===== src/rtl/regfile_port_arbiter_if.sv =====
// Bundle of the requester-side handshake and the shared register-file port.
// The arbiter sits on the slave side; requesters and the register file drive the master side.
interface regfile_port_arbiter_if #(
  parameter int NREQ = 3,
  parameter int DW   = 16,
  parameter int AW   = 4
);
  logic [NREQ-1:0]    req;
  logic [NREQ-1:0]    req_wr;
  logic [NREQ-1:0]    req_lock;
  logic [NREQ*AW-1:0] req_id;
  logic [NREQ*DW-1:0] req_wdata;
  logic [NREQ-1:0]    gnt;
  logic [NREQ-1:0]    done;
  logic [DW-1:0]      rdata;
  logic [AW-1:0]      reg_id;
  logic               rdi;
  logic               wni;
  logic [DW-1:0]      write_data_reg;
  logic [DW-1:0]      read_data_reg;

  modport master (
    output req, req_wr, req_lock, req_id, req_wdata, read_data_reg,
    input  gnt, done, rdata, reg_id, rdi, wni, write_data_reg
  );

  modport slave (
    input  req, req_wr, req_lock, req_id, req_wdata, read_data_reg,
    output gnt, done, rdata, reg_id, rdi, wni, write_data_reg
  );
endinterface


===== src/rtl/regfile_port_arbiter.sv =====
// Round-robin arbiter sharing one register-file port between fetch, decode and writeback.
// Each access is a short IDLE -> ISSUE -> (WAIT) -> DONE transaction; an optional lock
// keeps the port with the current owner so read-modify-write pairs are not split.
module regfile_port_arbiter #(
  parameter int NREQ = 3,
  parameter int DW   = 16,
  parameter int AW   = 4
) (
  input logic                  clk,
  input logic                  reset,
  regfile_port_arbiter_if.slave bus
);

  localparam int PW = (NREQ > 1) ? $clog2(NREQ) : 1;

  typedef enum logic [1:0] {IDLE, ISSUE, WAIT, DONE} state_t;

  state_t            state_q, state_d;
  logic [PW-1:0]     ptr_q, ptr_d;
  logic [PW-1:0]     owner_q, owner_d;
  logic              lock_q, lock_d;
  logic              wr_q, wr_d;
  logic [NREQ-1:0]   gnt_q, gnt_d;
  logic [NREQ-1:0]   done_q, done_d;
  logic              rdi_q, rdi_d;
  logic              wni_q, wni_d;
  logic [AW-1:0]     reg_id_q, reg_id_d;
  logic [DW-1:0]     write_data_reg_q, write_data_reg_d;
  logic [DW-1:0]     rdata_q, rdata_d;

  logic [NREQ-1:0]   eligible;
  logic              found;
  logic [PW-1:0]     win;

  function automatic logic [PW-1:0] wrap_idx(input int base, input int off);
    int s;
    s = base + off;
    if (s >= NREQ) s = s - NREQ;
    return PW'(s);
  endfunction

  // Pick the first eligible requester at or after ptr; a held lock narrows the field to the owner.
  always_comb begin
    eligible = bus.req;
    if (lock_q) eligible = bus.req & (NREQ'(1) << owner_q);
    found = 1'b0;
    win   = '0;
    for (int i = 0; i < NREQ; i++) begin
      if (!found && eligible[wrap_idx(int'(ptr_q), i)]) begin
        found = 1'b1;
        win   = wrap_idx(int'(ptr_q), i);
      end
    end
  end

  // Next-state and next-output logic; every output is computed one cycle ahead so it leaves a flop.
  always_comb begin
    state_d          = state_q;
    ptr_d            = ptr_q;
    owner_d          = owner_q;
    lock_d           = lock_q;
    wr_d             = wr_q;
    gnt_d            = gnt_q;
    done_d           = '0;
    rdi_d            = 1'b0;
    wni_d            = 1'b0;
    reg_id_d         = reg_id_q;
    write_data_reg_d = write_data_reg_q;
    rdata_d          = rdata_q;
    case (state_q)
      IDLE: begin
        if (found) begin
          state_d     = ISSUE;
          owner_d     = win;
          ptr_d       = wrap_idx(int'(win), 1);
          wr_d        = bus.req_wr[win];
          gnt_d       = '0;
          gnt_d[win]  = 1'b1;
          reg_id_d    = bus.req_id[win*AW +: AW];
          if (bus.req_wr[win]) begin
            wni_d            = 1'b1;
            write_data_reg_d = bus.req_wdata[win*DW +: DW];
          end else begin
            rdi_d = 1'b1;
          end
        end
      end
      ISSUE: begin
        if (wr_q) begin
          state_d = DONE;
          done_d  = gnt_q;
        end else begin
          state_d = WAIT;
        end
      end
      WAIT: begin
        rdata_d = bus.read_data_reg;
        state_d = DONE;
        done_d  = gnt_q;
      end
      DONE: begin
        lock_d  = bus.req_lock[owner_q];
        state_d = IDLE;
        gnt_d   = '0;
      end
      default: state_d = IDLE;
    endcase
  end

  // State and output registers; reset aborts any transaction in flight without a done pulse.
  always_ff @(posedge clk) begin
    if (reset) begin
      state_q          <= IDLE;
      ptr_q            <= '0;
      owner_q          <= '0;
      lock_q           <= 1'b0;
      wr_q             <= 1'b0;
      gnt_q            <= '0;
      done_q           <= '0;
      rdi_q            <= 1'b0;
      wni_q            <= 1'b0;
      reg_id_q         <= '0;
      write_data_reg_q <= '0;
      rdata_q          <= '0;
    end else begin
      state_q          <= state_d;
      ptr_q            <= ptr_d;
      owner_q          <= owner_d;
      lock_q           <= lock_d;
      wr_q             <= wr_d;
      gnt_q            <= gnt_d;
      done_q           <= done_d;
      rdi_q            <= rdi_d;
      wni_q            <= wni_d;
      reg_id_q         <= reg_id_d;
      write_data_reg_q <= write_data_reg_d;
      rdata_q          <= rdata_d;
    end
  end

  assign bus.gnt            = gnt_q;
  assign bus.done           = done_q;
  assign bus.rdi            = rdi_q;
  assign bus.wni            = wni_q;
  assign bus.reg_id         = reg_id_q;
  assign bus.write_data_reg = write_data_reg_q;
  assign bus.rdata          = rdata_q;

endmodule


===== src/flat_wrapper.sv =====
// flat-port wrapper written by rule: the top's interface ports become plain ports
module regfile_port_arbiter_flat 
#(
  parameter int NREQ = 3,
  parameter int DW   = 16,
  parameter int AW   = 4
)
  (clk, reset, bus_req, bus_req_wr, bus_req_lock, bus_req_id, bus_req_wdata, bus_read_data_reg, bus_gnt, bus_done, bus_rdata, bus_reg_id, bus_rdi, bus_wni, bus_write_data_reg);
  regfile_port_arbiter_if #(.NREQ(NREQ), .DW(DW), .AW(AW)) bus_i ();
  input logic clk;
  input logic reset;
  input wire logic [$bits(bus_i.req)-1:0] bus_req;
  input wire logic [$bits(bus_i.req_wr)-1:0] bus_req_wr;
  input wire logic [$bits(bus_i.req_lock)-1:0] bus_req_lock;
  input wire logic [$bits(bus_i.req_id)-1:0] bus_req_id;
  input wire logic [$bits(bus_i.req_wdata)-1:0] bus_req_wdata;
  input wire logic [$bits(bus_i.read_data_reg)-1:0] bus_read_data_reg;
  output wire logic [$bits(bus_i.gnt)-1:0] bus_gnt;
  output wire logic [$bits(bus_i.done)-1:0] bus_done;
  output wire logic [$bits(bus_i.rdata)-1:0] bus_rdata;
  output wire logic [$bits(bus_i.reg_id)-1:0] bus_reg_id;
  output wire logic [$bits(bus_i.rdi)-1:0] bus_rdi;
  output wire logic [$bits(bus_i.wni)-1:0] bus_wni;
  output wire logic [$bits(bus_i.write_data_reg)-1:0] bus_write_data_reg;
  assign bus_i.req = bus_req;
  assign bus_i.req_wr = bus_req_wr;
  assign bus_i.req_lock = bus_req_lock;
  assign bus_i.req_id = bus_req_id;
  assign bus_i.req_wdata = bus_req_wdata;
  assign bus_i.read_data_reg = bus_read_data_reg;
  assign bus_gnt = bus_i.gnt;
  assign bus_done = bus_i.done;
  assign bus_rdata = bus_i.rdata;
  assign bus_reg_id = bus_i.reg_id;
  assign bus_rdi = bus_i.rdi;
  assign bus_wni = bus_i.wni;
  assign bus_write_data_reg = bus_i.write_data_reg;
  regfile_port_arbiter #(.NREQ(NREQ), .DW(DW), .AW(AW)) u_core (.clk(clk), .reset(reset), .bus(bus_i));
endmodule

===== config.mk =====
export PLATFORM = asap7
export DESIGN_NAME = regfile_port_arbiter_flat
export DESIGN_NICKNAME = d
export VERILOG_FILES = /design/src/rtl/regfile_port_arbiter_if.sv /design/src/rtl/regfile_port_arbiter.sv /design/src/flat_wrapper.sv
export SDC_FILE = /design/constraint.sdc
export NUM_CORES = 1
export LEC_CHECK = 0
export BUFFER_PORTS_ARGS = -buffer_cell BUFx2_ASAP7_75t_R
export CAP_MARGIN = 0
export CORE_ASPECT_RATIO = 0.8
export CORE_MARGIN = 0.5
export CORE_UTILIZATION = 54
export CORNER = TC
export DETAILED_ROUTE_END_ITERATION = 12
export MAX_ROUTING_LAYER = M5
export PLACE_DENSITY = 0.88
export SLEW_MARGIN = 20
export SYNTH_ARGS = -nofsm -noshare
export SYNTH_HDL_FRONTEND = slang
export SYNTH_SLANG_ARGS = --single-unit

===== constraint.sdc =====
# times in ps, capacitances in fF
create_clock -name clk -period 445 [get_ports clk]
set_input_delay 44.5 -clock clk [delete_from_list [all_inputs] [get_ports clk]]
set_output_delay 44.5 -clock clk [all_outputs]
set_load 5 [all_outputs]

===== asap7_excerpts/config.mk =====
# Excerpt of asap7/config.mk
# The design's config.mk overrides what is set with ?=.
export DONT_USE_CELLS          = *x1p*_ASAP7* *xp*_ASAP7*
export DONT_USE_CELLS          += SDF* ICG*
export IO_PLACER_H             ?= M4
export IO_PLACER_V             ?= M5
export MIN_ROUTING_LAYER       ?= M2
export MIN_CLK_ROUTING_LAYER   ?= M4
export MAX_ROUTING_LAYER       ?= M7

===== asap7_excerpts/tech.lef =====
# Excerpt of asap7/lef/asap7_tech_1x_201209.lef
LAYER M2
  TYPE ROUTING ;
  DIRECTION HORIZONTAL ;
  WIDTH 0.018 ;
  PITCH 0.045 0.036 ;
END M2
LAYER M3
  TYPE ROUTING ;
  DIRECTION VERTICAL ;
  PITCH 0.036 ;
  WIDTH 0.018 ;
END M3
LAYER M4
  TYPE ROUTING ;
  DIRECTION HORIZONTAL ;
  PITCH 0.048 ;
  WIDTH 0.024 ;
END M4
LAYER M5
  TYPE ROUTING ;
  DIRECTION VERTICAL ;
  PITCH 0.048 ;
  WIDTH 0.024 ;
END M5
LAYER M6
  TYPE ROUTING ;
  DIRECTION HORIZONTAL ;
  PITCH 0.064 ;
  WIDTH 0.032 ;
END M6
LAYER M7
  TYPE ROUTING ;
  DIRECTION VERTICAL ;
  PITCH 0.064 ;
  WIDTH 0.032 ;
  TYPE ROUTING ;
  DIRECTION VERTICAL ;
END M7
# Excerpt of asap7/lef/asap7sc7p5t_28_R_1x_220121a.lef
SITE asap7sc7p5t
  CLASS CORE ;
  SIZE 0.054 BY 0.270 ;
END asap7sc7p5t

===== asap7_excerpts/setRC.tcl =====
# Excerpt of asap7/setRC.tcl
# kohm/um and fF/um, for estimates until the routed wires are extracted.
set_layer_rc -layer M2 -resistance 4.62311E-02 -capacitance 1.84542E-01
set_layer_rc -layer M3 -resistance 3.63251E-02 -capacitance 1.53955E-01
set_layer_rc -layer M4 -resistance 2.03083E-02 -capacitance 1.89434E-01
set_layer_rc -layer M5 -resistance 1.93005E-02 -capacitance 1.71593E-01
set_layer_rc -layer M6 -resistance 1.18619E-02 -capacitance 1.76146E-01
set_layer_rc -layer M7 -resistance 1.25311E-02 -capacitance 1.47030E-01
set_wire_rc -signal -resistance 3.23151E-02 -capacitance 1.73323E-01
set_wire_rc -clock -resistance 5.13971E-02 -capacitance 1.44549E-01

===== asap7_excerpts/cells.lib =====
/* Excerpt of the cell library that the flow read, with its values unchanged. Cells: for some kinds
   of gate, the type with the most total area after synthesis of the first run. It also covers part
   of the worst setup path after synthesis of the first run. Delay tables are given for some arcs of
   that path, cut to the rows and columns near its slews and loads. Where several tables fit an
   arc's edges, the slowest sets its delay; tables that set no delay on this path are left out.
   Units and nominal conditions, the same in each file, are given once. Other cells, attributes and
   tables are omitted. */
/* asap7/lib/NLDM/asap7sc7p5t_AO_RVT_TT_nldm_211120.lib.gz */
library (asap7sc7p5t_AO_RVT_TT_nldm_211120) {
  delay_model : table_lookup;
  capacitive_load_unit (1,ff);
  leakage_power_unit : "1pW";
  time_unit : "1ps";
  voltage_unit : "1V";
  nom_temperature : 25;
  nom_voltage : 0.7;
  operating_conditions (PVT_0P7V_25C) {
    process : 1;
    temperature : 25;
    voltage : 0.7;
  }
  lu_table_template (delay_template_7x7_x1) {
    variable_1 : input_net_transition;
    variable_2 : total_output_net_capacitance;
  }
  cell (AO21x1_ASAP7_75t_R) {
    area : 0.08748;
    leakage_power () {
      value : 121.333;
    }
    pin (Y) {
      direction : output;
      function : "(A1 * A2) + (B)";
      timing () {
        related_pin : "A1";
        timing_sense : positive_unate;
        timing_type : combinational;
        cell_fall (delay_template_7x7_x1) {
          index_1 ("40, 80");
          index_2 ("0.72, 1.44");
          values ( \
            "29.9196, 33.0527", \
            "37.4254, 40.6912" \
          );
        }
      }
    }
    pin (A1) {
      direction : input;
      capacitance : 0.556025;
    }
    pin (A2) {
      direction : input;
      capacitance : 0.57002;
    }
    pin (B) {
      direction : input;
      capacitance : 0.570737;
    }
  }
}
/* asap7/lib/NLDM/asap7sc7p5t_INVBUF_RVT_TT_nldm_220122.lib.gz */
library (asap7sc7p5t_INVBUF_RVT_TT_nldm_211120) {
  lu_table_template (delay_template_7x7_x1) {
    variable_1 : input_net_transition;
    variable_2 : total_output_net_capacitance;
  }
  cell (BUFx2_ASAP7_75t_R) {
    area : 0.0729;
    pin (Y) {
      direction : output;
      function : "A";
      timing () {
        related_pin : "A";
        timing_sense : positive_unate;
        timing_type : combinational;
        cell_rise (delay_template_7x7_x1) {
          index_1 ("40, 80");
          index_2 ("2.88, 5.76, 11.52");
          values ( \
            "31.04, 37.1229, 48.6769", \
            "38.488, 44.615, 56.2311" \
          );
        }
      }
    }
    pin (A) {
      direction : input;
      capacitance : 0.534279;
    }
  }
  cell (INVx1_ASAP7_75t_R) {
    area : 0.04374;
    leakage_power () {
      value : 51.1588;
    }
    pin (Y) {
      direction : output;
      function : "!A";
    }
    pin (A) {
      direction : input;
      capacitance : 0.619928;
    }
  }
}
/* asap7/lib/NLDM/asap7sc7p5t_OA_RVT_TT_nldm_211120.lib.gz */
library (asap7sc7p5t_OA_RVT_TT_nldm_211120) {
  lu_table_template (delay_template_7x7_x1) {
    variable_1 : input_net_transition;
    variable_2 : total_output_net_capacitance;
  }
  cell (OA211x2_ASAP7_75t_R) {
    area : 0.11664;
    leakage_power () {
      value : 158.446;
    }
    pin (Y) {
      direction : output;
      function : "(A1 * B * C) + (A2 * B * C)";
    }
    pin (A1) {
      direction : input;
      capacitance : 0.488092;
    }
    pin (A2) {
      direction : input;
      capacitance : 0.516908;
    }
    pin (B) {
      direction : input;
      capacitance : 0.393812;
    }
    pin (C) {
      direction : input;
      capacitance : 0.404454;
    }
  }
  cell (OA21x2_ASAP7_75t_R) {
    area : 0.10206;
    pin (Y) {
      direction : output;
      function : "(A1 * B) + (A2 * B)";
      timing () {
        related_pin : "B";
        timing_sense : positive_unate;
        timing_type : combinational;
        when : "(A1 * !A2)";
        cell_fall (delay_template_7x7_x1) {
          index_1 ("10, 20");
          index_2 ("1.44, 2.88");
          values ( \
            "18.7101, 21.695", \
            "22.3075, 25.2924" \
          );
        }
      }
    }
    pin (A1) {
      direction : input;
      capacitance : 0.554684;
    }
    pin (A2) {
      direction : input;
      capacitance : 0.584891;
    }
    pin (B) {
      direction : input;
      capacitance : 0.572654;
    }
  }
}
/* asap7/lib/NLDM/asap7sc7p5t_SEQ_RVT_TT_nldm_220123.lib */
library (asap7sc7p5t_SEQ_RVT_TT_nldm_220123) {
  lu_table_template (delay_template_7x7) {
    variable_1 : input_net_transition;
    variable_2 : total_output_net_capacitance;
  }
  cell (DFFHQNx1_ASAP7_75t_R) {
    area : 0.2916;
    leakage_power () {
      value : 229.737;
    }
    pin (QN) {
      direction : output;
      function : "IQN";
      timing () {
        related_pin : "CLK";
        timing_sense : non_unate;
        timing_type : rising_edge;
        cell_fall (delay_template_7x7) {
          index_1 ("5, 10");
          index_2 ("2.88, 5.76");
          values ( \
            "58.9449, 71.3712", \
            "60.6831, 73.1098" \
          );
        }
      }
    }
    pin (CLK) {
      direction : input;
      capacitance : 0.474736;
    }
    pin (D) {
      direction : input;
      capacitance : 0.558822;
    }
    ff (IQN,IQNN) {
      clocked_on : "CLK";
      next_state : "!D";
    }
  }
}
/* asap7/lib/NLDM/asap7sc7p5t_SIMPLE_RVT_TT_nldm_211120.lib.gz */
library (asap7sc7p5t_SIMPLE_RVT_TT_nldm_211120) {
  lu_table_template (delay_template_7x7_x1) {
    variable_1 : input_net_transition;
    variable_2 : total_output_net_capacitance;
  }
  cell (NAND3x1_ASAP7_75t_R) {
    area : 0.16038;
    pin (Y) {
      direction : output;
      function : "(!A) + (!B) + (!C)";
      timing () {
        related_pin : "B";
        timing_sense : negative_unate;
        timing_type : combinational;
        cell_rise (delay_template_7x7_x1) {
          index_1 ("10, 20");
          index_2 ("2.88, 5.76, 11.52");
          values ( \
            "22.8846, 34.4441, 57.318", \
            "26.4551, 37.9972, 61.0096" \
          );
        }
      }
    }
    pin (A) {
      direction : input;
      capacitance : 1.29358;
    }
    pin (B) {
      direction : input;
      capacitance : 1.26033;
    }
    pin (C) {
      direction : input;
      capacitance : 1.208;
    }
  }
  cell (NOR2x1_ASAP7_75t_R) {
    area : 0.08748;
    leakage_power () {
      value : 82.0628;
    }
    pin (Y) {
      direction : output;
      function : "(!A * !B)";
    }
    pin (A) {
      direction : input;
      capacitance : 1.00136;
    }
    pin (B) {
      direction : input;
      capacitance : 1.01718;
    }
  }
  cell (OR2x2_ASAP7_75t_R) {
    area : 0.08748;
    pin (Y) {
      direction : output;
      function : "(A) + (B)";
      timing () {
        related_pin : "B";
        timing_sense : positive_unate;
        timing_type : combinational;
        cell_fall (delay_template_7x7_x1) {
          index_1 ("10, 20");
          index_2 ("1.44, 2.88");
          values ( \
            "24.0987, 27.5225", \
            "27.3217, 30.7461" \
          );
        }
      }
    }
    pin (A) {
      direction : input;
      capacitance : 0.506717;
    }
    pin (B) {
      direction : input;
      capacitance : 0.520764;
    }
  }
}

The excerpt's cells in the synthesized netlist of the first run
{ "synth_cell_usage": {"columns": ["cell_type", "n", "area_um2"], "rows": [
  ["DFFHQNx1", 51, 14.872],
  ["AO21x1", 52, 4.549],
  ["OA211x2", 37, 4.316],
  ["OA21x2", 34, 3.470],
  ["NOR2x1", 29, 2.537],
  ["INVx1", 53, 2.318],
  ["BUFx2", 22, 1.604],
  ["NAND3x1", 2, 0.321],
  ["OR2x2", 2, 0.175],
  ["other types (13)", 61, 6.022],
  ["total", 343, 40.182]
]} }

Cell delays on the worst setup path before layout of the first run
No wires, ideal clock.
{ "synth_launch": {"kind": "register -> register", "launch_clk_at_ps": 0.0} }
{ "synth_path_arcs": {"columns": ["cell_type", "pins", "edge_in_out", "input_transition_ps", "fanout", "output_load_fF", "cell_delay_ps"], "rows": [
  ["DFFHQNx1", "CLK -> QN", "rise -> fall", 0.0, 7, 4.39, 63.7],
  ["AO21x1", "A1 -> Y", "fall -> fall", 44.5, 1, 0.54, 30.0],
  ["AND3x1", "C -> Y", "fall -> fall", 9.7, 3, 1.95, 21.4],
  ["OR5x1", "E -> Y", "fall -> fall", 16.8, 1, 0.57, 46.8],
  ["OA21x2", "B -> Y", "fall -> fall", 15.0, 2, 1.04, 19.7],
  ["OR2x2", "B -> Y", "fall -> fall", 10.7, 2, 2.16, 26.0],
  ["NAND3x1", "B -> Y", "fall -> rise", 13.6, 7, 3.87, 28.2],
  ["BUFx2", "A -> Y", "rise -> rise", 47.8, 10, 5.56, 38.2],
  ["AO21x1", "A1 -> Y", "rise -> rise", 28.8, 1, 0.56, 20.7]
]} }
{ "synth_capture": {"arrival_time_ps": 294.6, "required_ps": 425.0, "slack_ps": 130.4} }

==> impl_metrics.tcl, run 1 <==
set metrics [dict create \
    run_status "complete, no violations" \
    synth_area_um2 40.18 \
    endpoint_kind "register" \
    fp.dieArea_um2 92.76 \
    cts_resized 0 \
    syn_inst 343 \
    synthFlopType "DFFHQNx1" \
    cpMaxStageDelayCell "DFFHQNx1" \
    grt_max_degree 27 \
    overflow 0 \
    placed_area_um2 49.66 \
    start_util 0.5561 \
    layout-drive-gt1-share 0.5413 \
    diodes 0 \
    ys_types 22 \
    ys_ff_latch 51 \
    grt_pass1_wl_um 1421 \
    worstPathArrival_ps 419 \
    wl_per_cell_um 1.696 \
    first_pass_iters 3 \
    gp_congestion 0.5537 \
    worstPathRequired_ps 493 \
    yosysTopAreaCellShare 0.3701 \
    clockBufferDepth 2 \
    grt_usage 0.1518 \
    clk_pin_slew_ps 48 \
    yosysSeqAreaShare 0.3701 \
    setup_tns_ps 0 \
    io_pins 131 \
    yosysMostFrequentCell "INVx1" \
    cap_viol_max_count 0 \
    clk_latency_ps 59 \
    drtAntennaViolNets 0 \
    rsz0062_at_grt "false" \
    htreeDepth 2 \
    core-area_um2 72.26 \
    ys_warn_count 1 \
    wl_um 875 \
    setup_viol 0 \
    final_max_slew_viol_count 0 \
    cts_hold_buf 0 \
    final_core_utilization 0.6975 \
    crit_path_cell_trace "INVx1 -> AO21x1 -> OA211x2 -> AND2x2 -> OR2x2 -> NAND3x1 -> AO21x2" \
    via_count 3517 \
    fp.dieW_um 10.64 \
    grt_pass1_vias 3364 \
    fin_area_um2 50.40 \
    min_period_over_period 0.8342 \
    pre_cts_ws_ps 79.26 \
    skew_ps 6.485 \
    vdd_drop_max_mv 2.179 \
    synthTopCellsByCount "INVx1 (53), AO21x1 (52), DFFHQNx1 (51), OA211x2 (37), OA21x2 (34)" \
    place_hpwl_um 665.9 \
    power_uw 374.0 \
    area_delta_synth_final_pct 25.44 \
    numPortBuffers 130 \
    cts_tree "built" \
    drcViolationCount 0 \
    nets 546 \
    fin_crit_ps 371.2 \
    worstSetupStartpointType "register" \
    cp_max_fo 23 \
    cts_root_buf "BUFx2" \
    synth_top_cell_by_area "DFFHQNx1" \
    timing.final.ws_setup_ps 73.78 \
    async_flop_share 0 \
    avgSynthCellArea_um2 0.1171 \
    die_h_um 8.715 \
    synth_area_leaders "DFFHQNx1 (37%), AO21x1 (11%), OA211x2 (11%), OA21x2 (8.6%), NOR2x1 (6.3%)" \
    drt_iter0_drc 59 \
    worst_hold_path_type "input pin to register" \
    numCtsBuffers 5 \
    post-cts-setup-buffer-count 0 \
    synth_fp_nets 430 \
    power.density_nw_per_um2 7421 \
    num_rows 28 \
    cts_sinks 51 \
    via_per_inst 6.816 \
    hold_viol_final 0 \
    leakagePower_uw 0.04600 \
    worst_pin_slew_ps 178.4 \
    crit_type "register to register" \
    max-slew-margin-rel 0.4424 \
    fmax_mhz 2694 \
    cpPeakStageDelay_ps 85 \
]
cell usage in the layout, fill, tap and decap left out:
cell and count:
AND2x2 26, AND2x4 1, AND3x1 4, AO21x1 52
AO21x2 8, AO221x1 2, AOI211x1 1, AOI21x1 3
BUFx10 1, BUFx2 135, BUFx3 3, DFFHQNx1 51
INVx1 53, INVx3 1, INVx5 1, NAND2x1 5
NAND3x1 2, NOR2x1 29, OA211x2 37, OA21x2 34
OAI21x1 2, OR2x2 2, OR3x1 5, OR4x1 1
OR5x1 1
final timing paths:
check,from,endpoint,slack [ps],cells after the start
worst max-delay path,u_core.owner_q[0]$_SDFFE_PP0P_,u_core.bus.write_data_reg[8]$_SDFFE_PP0P_,74,7
worst min register to register,u_core.bus.gnt[2]$_SDFFE_PP0P_,u_core.bus.done[2]$_SDFF_PP0_,53,1
worst max register to register,u_core.owner_q[0]$_SDFFE_PP0P_,u_core.bus.write_data_reg[8]$_SDFFE_PP0P_,74,7
worst min-delay path,bus_read_data_reg[15],u_core.bus.rdata[15]$_SDFFE_PP0P_,9,2
worst max-delay path: cells and delay by family, from the launching register on:
family / cells / cell delay, ps
buffers and inverters: 1 / 31
AO/OA/AOI/OAI: 3 / 101
flip-flops: 1 / 85
AND/OR/NAND/NOR: 3 / 140
report_power, final:
group,internal [uW],total (uW),switching (uW)
clock network,23.5,68.4,44.9
registers,158,167,9.71
logic,65.6,138,72.7
total,247,374,127
stage by stage:
step,std cells,hold slack (ps)
floorplan,343,55.60
global placement,508,57.29
detailed placement,508,57.30
CTS,516,8.923
global route,516,5.636
finish,516,9.159
final cells by class:
type / count / area, um^2
clock buffer: 6 / 0.5686
clock inverter: 2 / 0.1750
fill: 404 / 21.86
inverter: 53 / 2.318
multi-input combinational: 215 / 21.10
sequential: 51 / 14.87
tap: 56 / 1.633
timing repair buffer: 133 / 9.739
per-layer routing:
layer | up-vias | GRT usage | routed length [um]
M1 | 1380 | - | -
M4 | 100 | 0.03573 | 104
M2 | 1764 | 0.2593 | 309
M3 | 273 | 0.2238 | 398
M7 | - | - | 0
M5 | 0 | 0.05588 | 63
M6 | 0 | - | 0
cell families (layout without fill, tap and decap cells):
logic type	Yosys count	after routing	share of synthesized area
AOI/OAI and AO/OA	139	139	0.3534
buffers and inverters	77	194	0.1049
and+or+nand+nor	76	76	0.1716
DFF	51	51	0.3701
Note: power is estimated with default switching activity, not from simulation.
==> inputs of run 2 (changes only) <==
--- a/config.mk
+++ b/config.mk
@@ -5,15 +5,16 @@
 export SDC_FILE = /design/constraint.sdc
 export NUM_CORES = 1
 export LEC_CHECK = 0
+export ABC_AREA = 1
 export BUFFER_PORTS_ARGS = -buffer_cell BUFx2_ASAP7_75t_R
 export CAP_MARGIN = 0
 export CORE_ASPECT_RATIO = 0.8
 export CORE_MARGIN = 0.5
-export CORE_UTILIZATION = 54
+export CORE_UTILIZATION = 52
 export CORNER = TC
 export DETAILED_ROUTE_END_ITERATION = 12
 export MAX_ROUTING_LAYER = M5
-export PLACE_DENSITY = 0.88
+export PLACE_DENSITY = 0.83
 export SLEW_MARGIN = 20
 export SYNTH_ARGS = -nofsm -noshare
 export SYNTH_HDL_FRONTEND = slang
==> constraint.sdc (replaced) <==
# times in ps, capacitances in fF
create_clock -name clk -period 343 [get_ports clk]
set_input_delay 34.3 -clock clk [delete_from_list [all_inputs] [get_ports clk]]
set_output_delay 34.3 -clock clk [all_outputs]
set_load 5 [all_outputs]
==> run 2 against run 1 <==
Against the previous run:
- the flow now finishes with violations (setup timing)
- synthesized cell count rose by 15%
- clock skew rose by 2.0 ps
- via count rose by 7.6%
- critical path depth rose by 5
- design area rose by 24%
- first-iteration DRC count fell by 19%
- clock-buffer cell count rose by 1
- flip-flop and latch count did not move
- worst setup slack got worse by 87 ps
- critical endpoint is now u_core.bus.write_data_reg[6]$_SDFFE_PP0P_
==> impl_metrics.tcl, run 2 <==
set metrics [dict create \
    run_status "complete, but fails checks" \
    violations "setup timing" \
    cp_max_fo 18 \
    fin_area_um2 62.48 \
    power.density_nw_per_um2 20020 \
    fin_crit_ps 356.3 \
    layout-drive-gt1-share 0.4681 \
    synth_area_leaders "DFFHQNx1 (32%), OAI21x1 (15%), NAND2x1 (7.8%), INVx1 (7.1%), OA211x2 (4.2%)" \
    crit_type "register to register" \
    synthXorXnorAreaFrac 0.003730 \
    drtAntennaViolNets 0 \
    vdd_drop_max_mv 7.641 \
    num_rows 31 \
    diodes 0 \
    cp_num_buf_inv 2 \
    drcViolationCount 0 \
    clk_latency_ps 60 \
    skew_ps 8.516 \
    drt_iter0_drc 48 \
    clockBufferDepth 2 \
    fmax_mhz 2807 \
    htreeDepth 2 \
    clk_pin_slew_ps 52 \
    placed_cells 588 \
    via_per_inst 6.045 \
    setup_tns_ps -119.7 \
    synth_area_um2 46.90 \
    synth_comb_area_leader "simple AND/OR/NAND/NOR gates" \
    grt_pass1_vias 3758 \
    switching_share 0.4424 \
    numCtsBuffers 5 \
    wl_um 940 \
    ys_warn_count 1 \
    power.share.sequential 0.259 \
    grt_max_degree 35 \
    placed_area_um2 58.76 \
    first_pass_iters 3 \
    worst_pin_slew_ps 145.4 \
    start_util 0.5322 \
    max-slew-margin-rel 0.5455 \
    numPortBuffers 130 \
    cpPeakStageDelay_ps 68 \
    ys_types 32 \
    top_layer_used "M5" \
    place_hpwl_um 738.9 \
    leakagePower_uw 0.05635 \
    fin_cells 626 \
    yosysSeqAreaShare 0.3171 \
    hold_viol_final 0 \
    ff2ff_path_depth 12 \
    yosysMostFrequentCell "INVx1" \
    final_core_utilization 0.7089 \
    wl_m3_um 429 \
    combPwrFrac 0.655 \
    cts_tree "built" \
    cp_num_cells 12 \
    fillers 452 \
    setup_viol 19 \
    crit_path_cell_trace "BUFx3 -> NAND2x2 -> AOI21x1 -> NAND2x1 -> NAND3x1 -> NOR2x1 -> OAI21x1 -> AOI21x1 -> OAI21x1 -> BUFx6f -> AND2x4 -> NOR2x2" \
    worstPathRequired_ps 387 \
    endpoint_kind "register" \
    mostFrequentLayoutCells "BUFx2 (157), INVx1 (75), OAI21x1 (62)" \
    p_sw_uw 553.4 \
    avgSynthCellArea_um2 0.1190 \
    grt_usage 0.1408 \
    cts_sinks 51 \
    yosysTopAreaCellShare 0.3171 \
    ys_ff_latch 51 \
    cpLargestDelayFamily "simple AND/OR/NAND/NOR gates" \
    internal_power_uw 697.5 \
    worstPathArrival_ps 400 \
    wl_per_cell_um 1.502 \
    via_count 3784 \
    timing.final.ws_setup_ps -13.26 \
    clock_power_share 0.086 \
    drt-m2-wl_um 378 \
    area_delta_synth_final_pct 33.20 \
    cpMaxStageDelayCell "DFFHQNx1" \
    rsz0062_at_grt "true" \
    grt_pass1_wl_um 1582 \
    io_pins 131 \
    gp_congestion 0.5526 \
    m4RoutedLength_um 72 \
    min_period_over_period 1.039 \
    worstSetupStartpointType "register" \
    synthFlopType "DFFHQNx1" \
    synth_fp_nets 481 \
    worst_hold_path_type "input pin to register" \
    final_common_cell "BUFx2" \
    async_flop_share 0 \
    core-area_um2 88.14 \
    regArea_um2 14.87 \
    overflow 0 \
    syn_inst 394 \
    multiInputGateArea_um2 26.73 \
    synthTopCellsByCount "INVx1 (76), OAI21x1 (62), DFFHQNx1 (51), NAND2x1 (42), AND3x1 (21)" \
    min_delay_path_depth 4 \
    synth_top_cell_by_area "DFFHQNx1" \
    nets 650 \
    final_max_slew_viol_count 0 \
    synth_compound_area_frac 0.2558 \
    die_h_um 9.494 \
    yosys.area_share.adder 0 \
    cts_root_buf "BUFx2" \
    fp.dieArea_um2 110.3 \
    fp.dieW_um 11.62 \
    cap_viol_max_count 0 \
    synth-simple-area-share 0.3040 \
]
[run 2: layout make-up]
class | instances | share of cell area
clock buffer | 7 | 0.01400
clock inverter | 1 | 0.001867
inverter | 80 | 0.05764
multi-input combinational | 241 | 0.4278
sequential | 51 | 0.2380
tap | 62 | 0.02894
timing repair buffer | 184 | 0.2317
[run 2: worst paths after layout]
kind	from	slack [ps]	end
min reg2reg	u_core.wr_q$_SDFFE_PP0P_	56	u_core.wr_q$_SDFFE_PP0P_
min	bus_req_lock[2]	4	u_core.lock_q$_SDFFE_PP0P_
max reg2reg	u_core.owner_q[1]$_SDFFE_PP0P_	-13	u_core.bus.write_data_reg[6]$_SDFFE_PP0P_
max	u_core.owner_q[1]$_SDFFE_PP0P_	-13	u_core.bus.write_data_reg[6]$_SDFFE_PP0P_
[run 2: cell families (layout without fill, tap and decap cells)]
group,after synthesis,count (layout)
simple gates,138,138
buf+inv,102,272
compound gates,102,102
xor+xnor,1,1
flops,51,51
[run 2: per-stage QoR]
| step | power (uW) | setup WS (ps) | hold WS, ps |
|---|---|---|---|
| 2_1_floorplan | 969.8 | -32.39 | 42.33 |
| 5_1_grt | 1296 | -24.96 | 1.974 |
| 3_3_place_gp | 1107 | -0.09506 | 57.75 |
| 6_report | 1251 | -13.26 | 4.274 |
| 4_1_cts | 1230 | -10.95 | 0.03738 |
| 3_5_place_dp | 1115 | -7.220 | 57.06 |
[run 2: routing by layer]
layer,GRT usage,vias up
M1,-,1588
M2,0.2505,1896
M3,0.2024,215
M4,0.03221,85
M5,0.04762,0
M6,-,0
M7,-,-
[run 2: what timing repair did]
action	4_1_cts	5_1_grt
setup buffers	2	7
endpoints found under the hold margin	21	1
hold buffers	20	1
resized for setup	3	6
endpoints found under the setup margin	25	26
pin swaps	4	10
[run 2: worst register-to-register path, delay by kind of cell (launching register included)]
| kind | cells | stage delay [ps] |
|---|---|---|
| buf+inv | 2 | 60 |
| flops | 1 | 68 |
| compound gates | 4 | 85 |
| simple gates | 6 | 127 |
[run 2: power by group through the flow]
stage / Clock [uW] / Combinational, uW / Sequential (uW)
after floorplan: 0 / 641 / 328
after global placement: 0 / 774 / 332
after detailed placement: 0 / 781 / 333
after CTS: 109 / 797 / 324
after global routing: 112 / 857 / 327
final: 108 / 820 / 323
==> inputs of run 3 (changes only) <==
--- a/config.mk
+++ b/config.mk
@@ -5,16 +5,16 @@
 export SDC_FILE = /design/constraint.sdc
 export NUM_CORES = 1
 export LEC_CHECK = 0
-export ABC_AREA = 1
+export ABC_AREA = 0
 export BUFFER_PORTS_ARGS = -buffer_cell BUFx2_ASAP7_75t_R
 export CAP_MARGIN = 0
 export CORE_ASPECT_RATIO = 0.8
 export CORE_MARGIN = 0.5
-export CORE_UTILIZATION = 52
+export CORE_UTILIZATION = 50
 export CORNER = TC
 export DETAILED_ROUTE_END_ITERATION = 12
 export MAX_ROUTING_LAYER = M5
-export PLACE_DENSITY = 0.83
+export PLACE_DENSITY = 0.82
 export SLEW_MARGIN = 20
 export SYNTH_ARGS = -nofsm -noshare
 export SYNTH_HDL_FRONTEND = slang
==> run 3 against run 2 <==
Against the previous run:
- the flow now finishes without violations
- final cell count is 13% lower
- hold slack better by 12 ps
- worst setup slack better by 23 ps
- critical endpoint is now u_core.bus.write_data_reg[7]$_SDFFE_PP0P_
- largest power group is now sequential cells
==> impl_metrics.tcl, run 3 (same netlist as run 1, synthesis figures left out) <==
set metrics [dict create \
    run_status "complete, no violations" \
    worst_pin_slew_ps 168.5 \
    clk_pin_slew_ps 48 \
    start_util 0.5165 \
    fin_crit_ps 332.9 \
    worst_hold_path_type "input pin to register" \
    drtAntennaViolNets 0 \
    via_per_inst 6.436 \
    drcViolationCount 0 \
    numPortBuffers 130 \
    vdd_drop_max_mv 4.202 \
    io_pins 131 \
    setup_viol 0 \
    min_period_over_period 0.9707 \
    htreeDepth 2 \
    mostFrequentLayoutCells "BUFx2 (152), INVx1 (53), AO21x1 (52)" \
    max-slew-margin-rel 0.4735 \
    power.share.sequential 0.415 \
    grt_pass1_vias 3512 \
    endpoint_kind "register" \
    clock_power_share 0.222 \
    switching_share 0.3183 \
    first_pass_iters 2 \
    numCtsBuffers 5 \
    nets 571 \
    power.density_nw_per_um2 9859 \
    cts_root_buf "BUFx2" \
    wl_um 907 \
    overflow 0 \
    drt_iter0_drc 94 \
    clockBufferDepth 2 \
    final_max_slew_viol_count 0 \
    p_sw_uw 165.6 \
    fin_cells 543 \
    reg2reg_slack_ps 10 \
    cts_sinks 51 \
    fp.dieW_um 11.02 \
    via_count 3495 \
    fp.dieArea_um2 99.40 \
    cp_max_fo 18 \
    hold_viol_final 0 \
    core-area_um2 77.80 \
    layout-drive-gt1-share 0.5670 \
    area_delta_synth_final_pct 31.32 \
    grt_pass1_wl_um 1466 \
    internal_power_uw 354.6 \
    fmax_mhz 3004 \
    combPwrFrac 0.363 \
    placed_cells 518 \
    skew_ps 6.640 \
    worstSetupStartpointType "register" \
    grt_max_degree 25 \
    num_rows 29 \
    worstPathArrival_ps 392 \
    crit_type "register to register" \
    setup_tns_ps 0 \
    grt_usage 0.1471 \
    diodes 0 \
    cts_tree "built" \
    final_common_cell "BUFx2" \
    gp_congestion 0.5751 \
    place_hpwl_um 679.9 \
    rsz0062_at_grt "false" \
    die_h_um 9.018 \
    clk_latency_ps 59 \
    cap_viol_max_count 0 \
    worstPathRequired_ps 402 \
    leakagePower_uw 0.04894 \
    wl_per_cell_um 1.670 \
]
[run 3: changes by cell type in the layout (fill, tap and decap cells not counted), sizes merged, moves of 4 or more]
cell | before | now
AND3 | 21 | 4
NAND3 | 7 | 2
OA211 | 17 | 37
OAI21 | 62 | 2
AOI22 | 4 | 0
BUF | 191 | 166
NAND2 | 43 | 5
OA21 | 4 | 34
INV | 81 | 53
AO21 | 5 | 60
[run 3: worst max-delay path, stage by stage (launching register included)]
cell and delay [ps]:
DFFHQNx1 76, INVx1 26, AO21x1 28, OA211x2 44, AND2x2 29, OA211x2 53, OA211x2 50, AO21x2 26
[run 3: through the flow]
stage,setup WS [ps],utilization,hold WS [ps],power (uW),area (um^2)
global placement,17.74,0.6481,58.45,407.3,50.42
detailed placement,9.635,0.6481,58.70,409.1,50.42
finish,10.06,0.6782,16.01,520.2,52.77
CTS,4.810,0.6713,0.2891,519.5,52.23
global route,2.180,0.6782,11.66,534.1,52.77
floorplan,28.36,-,53.70,365.0,40.18
[run 3: path summary, 6_finish.rpt]
| check | from | to | cells after the start |
|---|---|---|---|
| worst max-delay path | u_core.owner_q[1]$_SDFFE_PP0P_ | u_core.bus.write_data_reg[7]$_SDFFE_PP0P_ | 7 |
| worst min-delay path | bus_read_data_reg[0] | u_core.bus.rdata[0]$_SDFFE_PP0P_ | 3 |
| worst max register to register | u_core.owner_q[1]$_SDFFE_PP0P_ | u_core.bus.write_data_reg[7]$_SDFFE_PP0P_ | 7 |
| worst min register to register | u_core.bus.gnt[2]$_SDFFE_PP0P_ | u_core.bus.done[2]$_SDFF_PP0_ | 1 |
[run 3: final cells by class]
| class | count | area, um^2 |
|---|---|---|
| sequential | 51 | 14.89 |
| multi-input combinational | 215 | 21.10 |
| inverter | 53 | 2.318 |
| clock buffer | 8 | 1.079 |
| tap | 58 | 1.691 |
| fill | 451 | 25.03 |
| timing repair buffer | 158 | 11.69 |
[run 3: power groups by stage]
stage / Combinational, uW / Sequential, uW / Clock [uW]
floorplan: 142 / 223 / 0
finish: 189 / 216 / 115
detailed placement: 185 / 224 / 0
global placement: 183 / 224 / 0
global route: 197 / 217 / 120
CTS: 187 / 216 / 116
[run 3: timing repair]
item / 4_1_cts / 5_1_grt
resized for setup: 0 / 1
setup buffers: 0 / 1
hold buffers: 10 / 6
endpoints found under the hold margin: 10 / 6
setup endpoints to repair: 0 / 10
[run 3: routing by layer]
layer  global-route usage  part of all wire  wire [um]
M2                 0.2470              0.37        334
M6                      -                 0          0
M4                0.02991             0.087         79
M5                0.06039             0.082         74
M3                 0.2193              0.46        418
M7                      -                 0          0
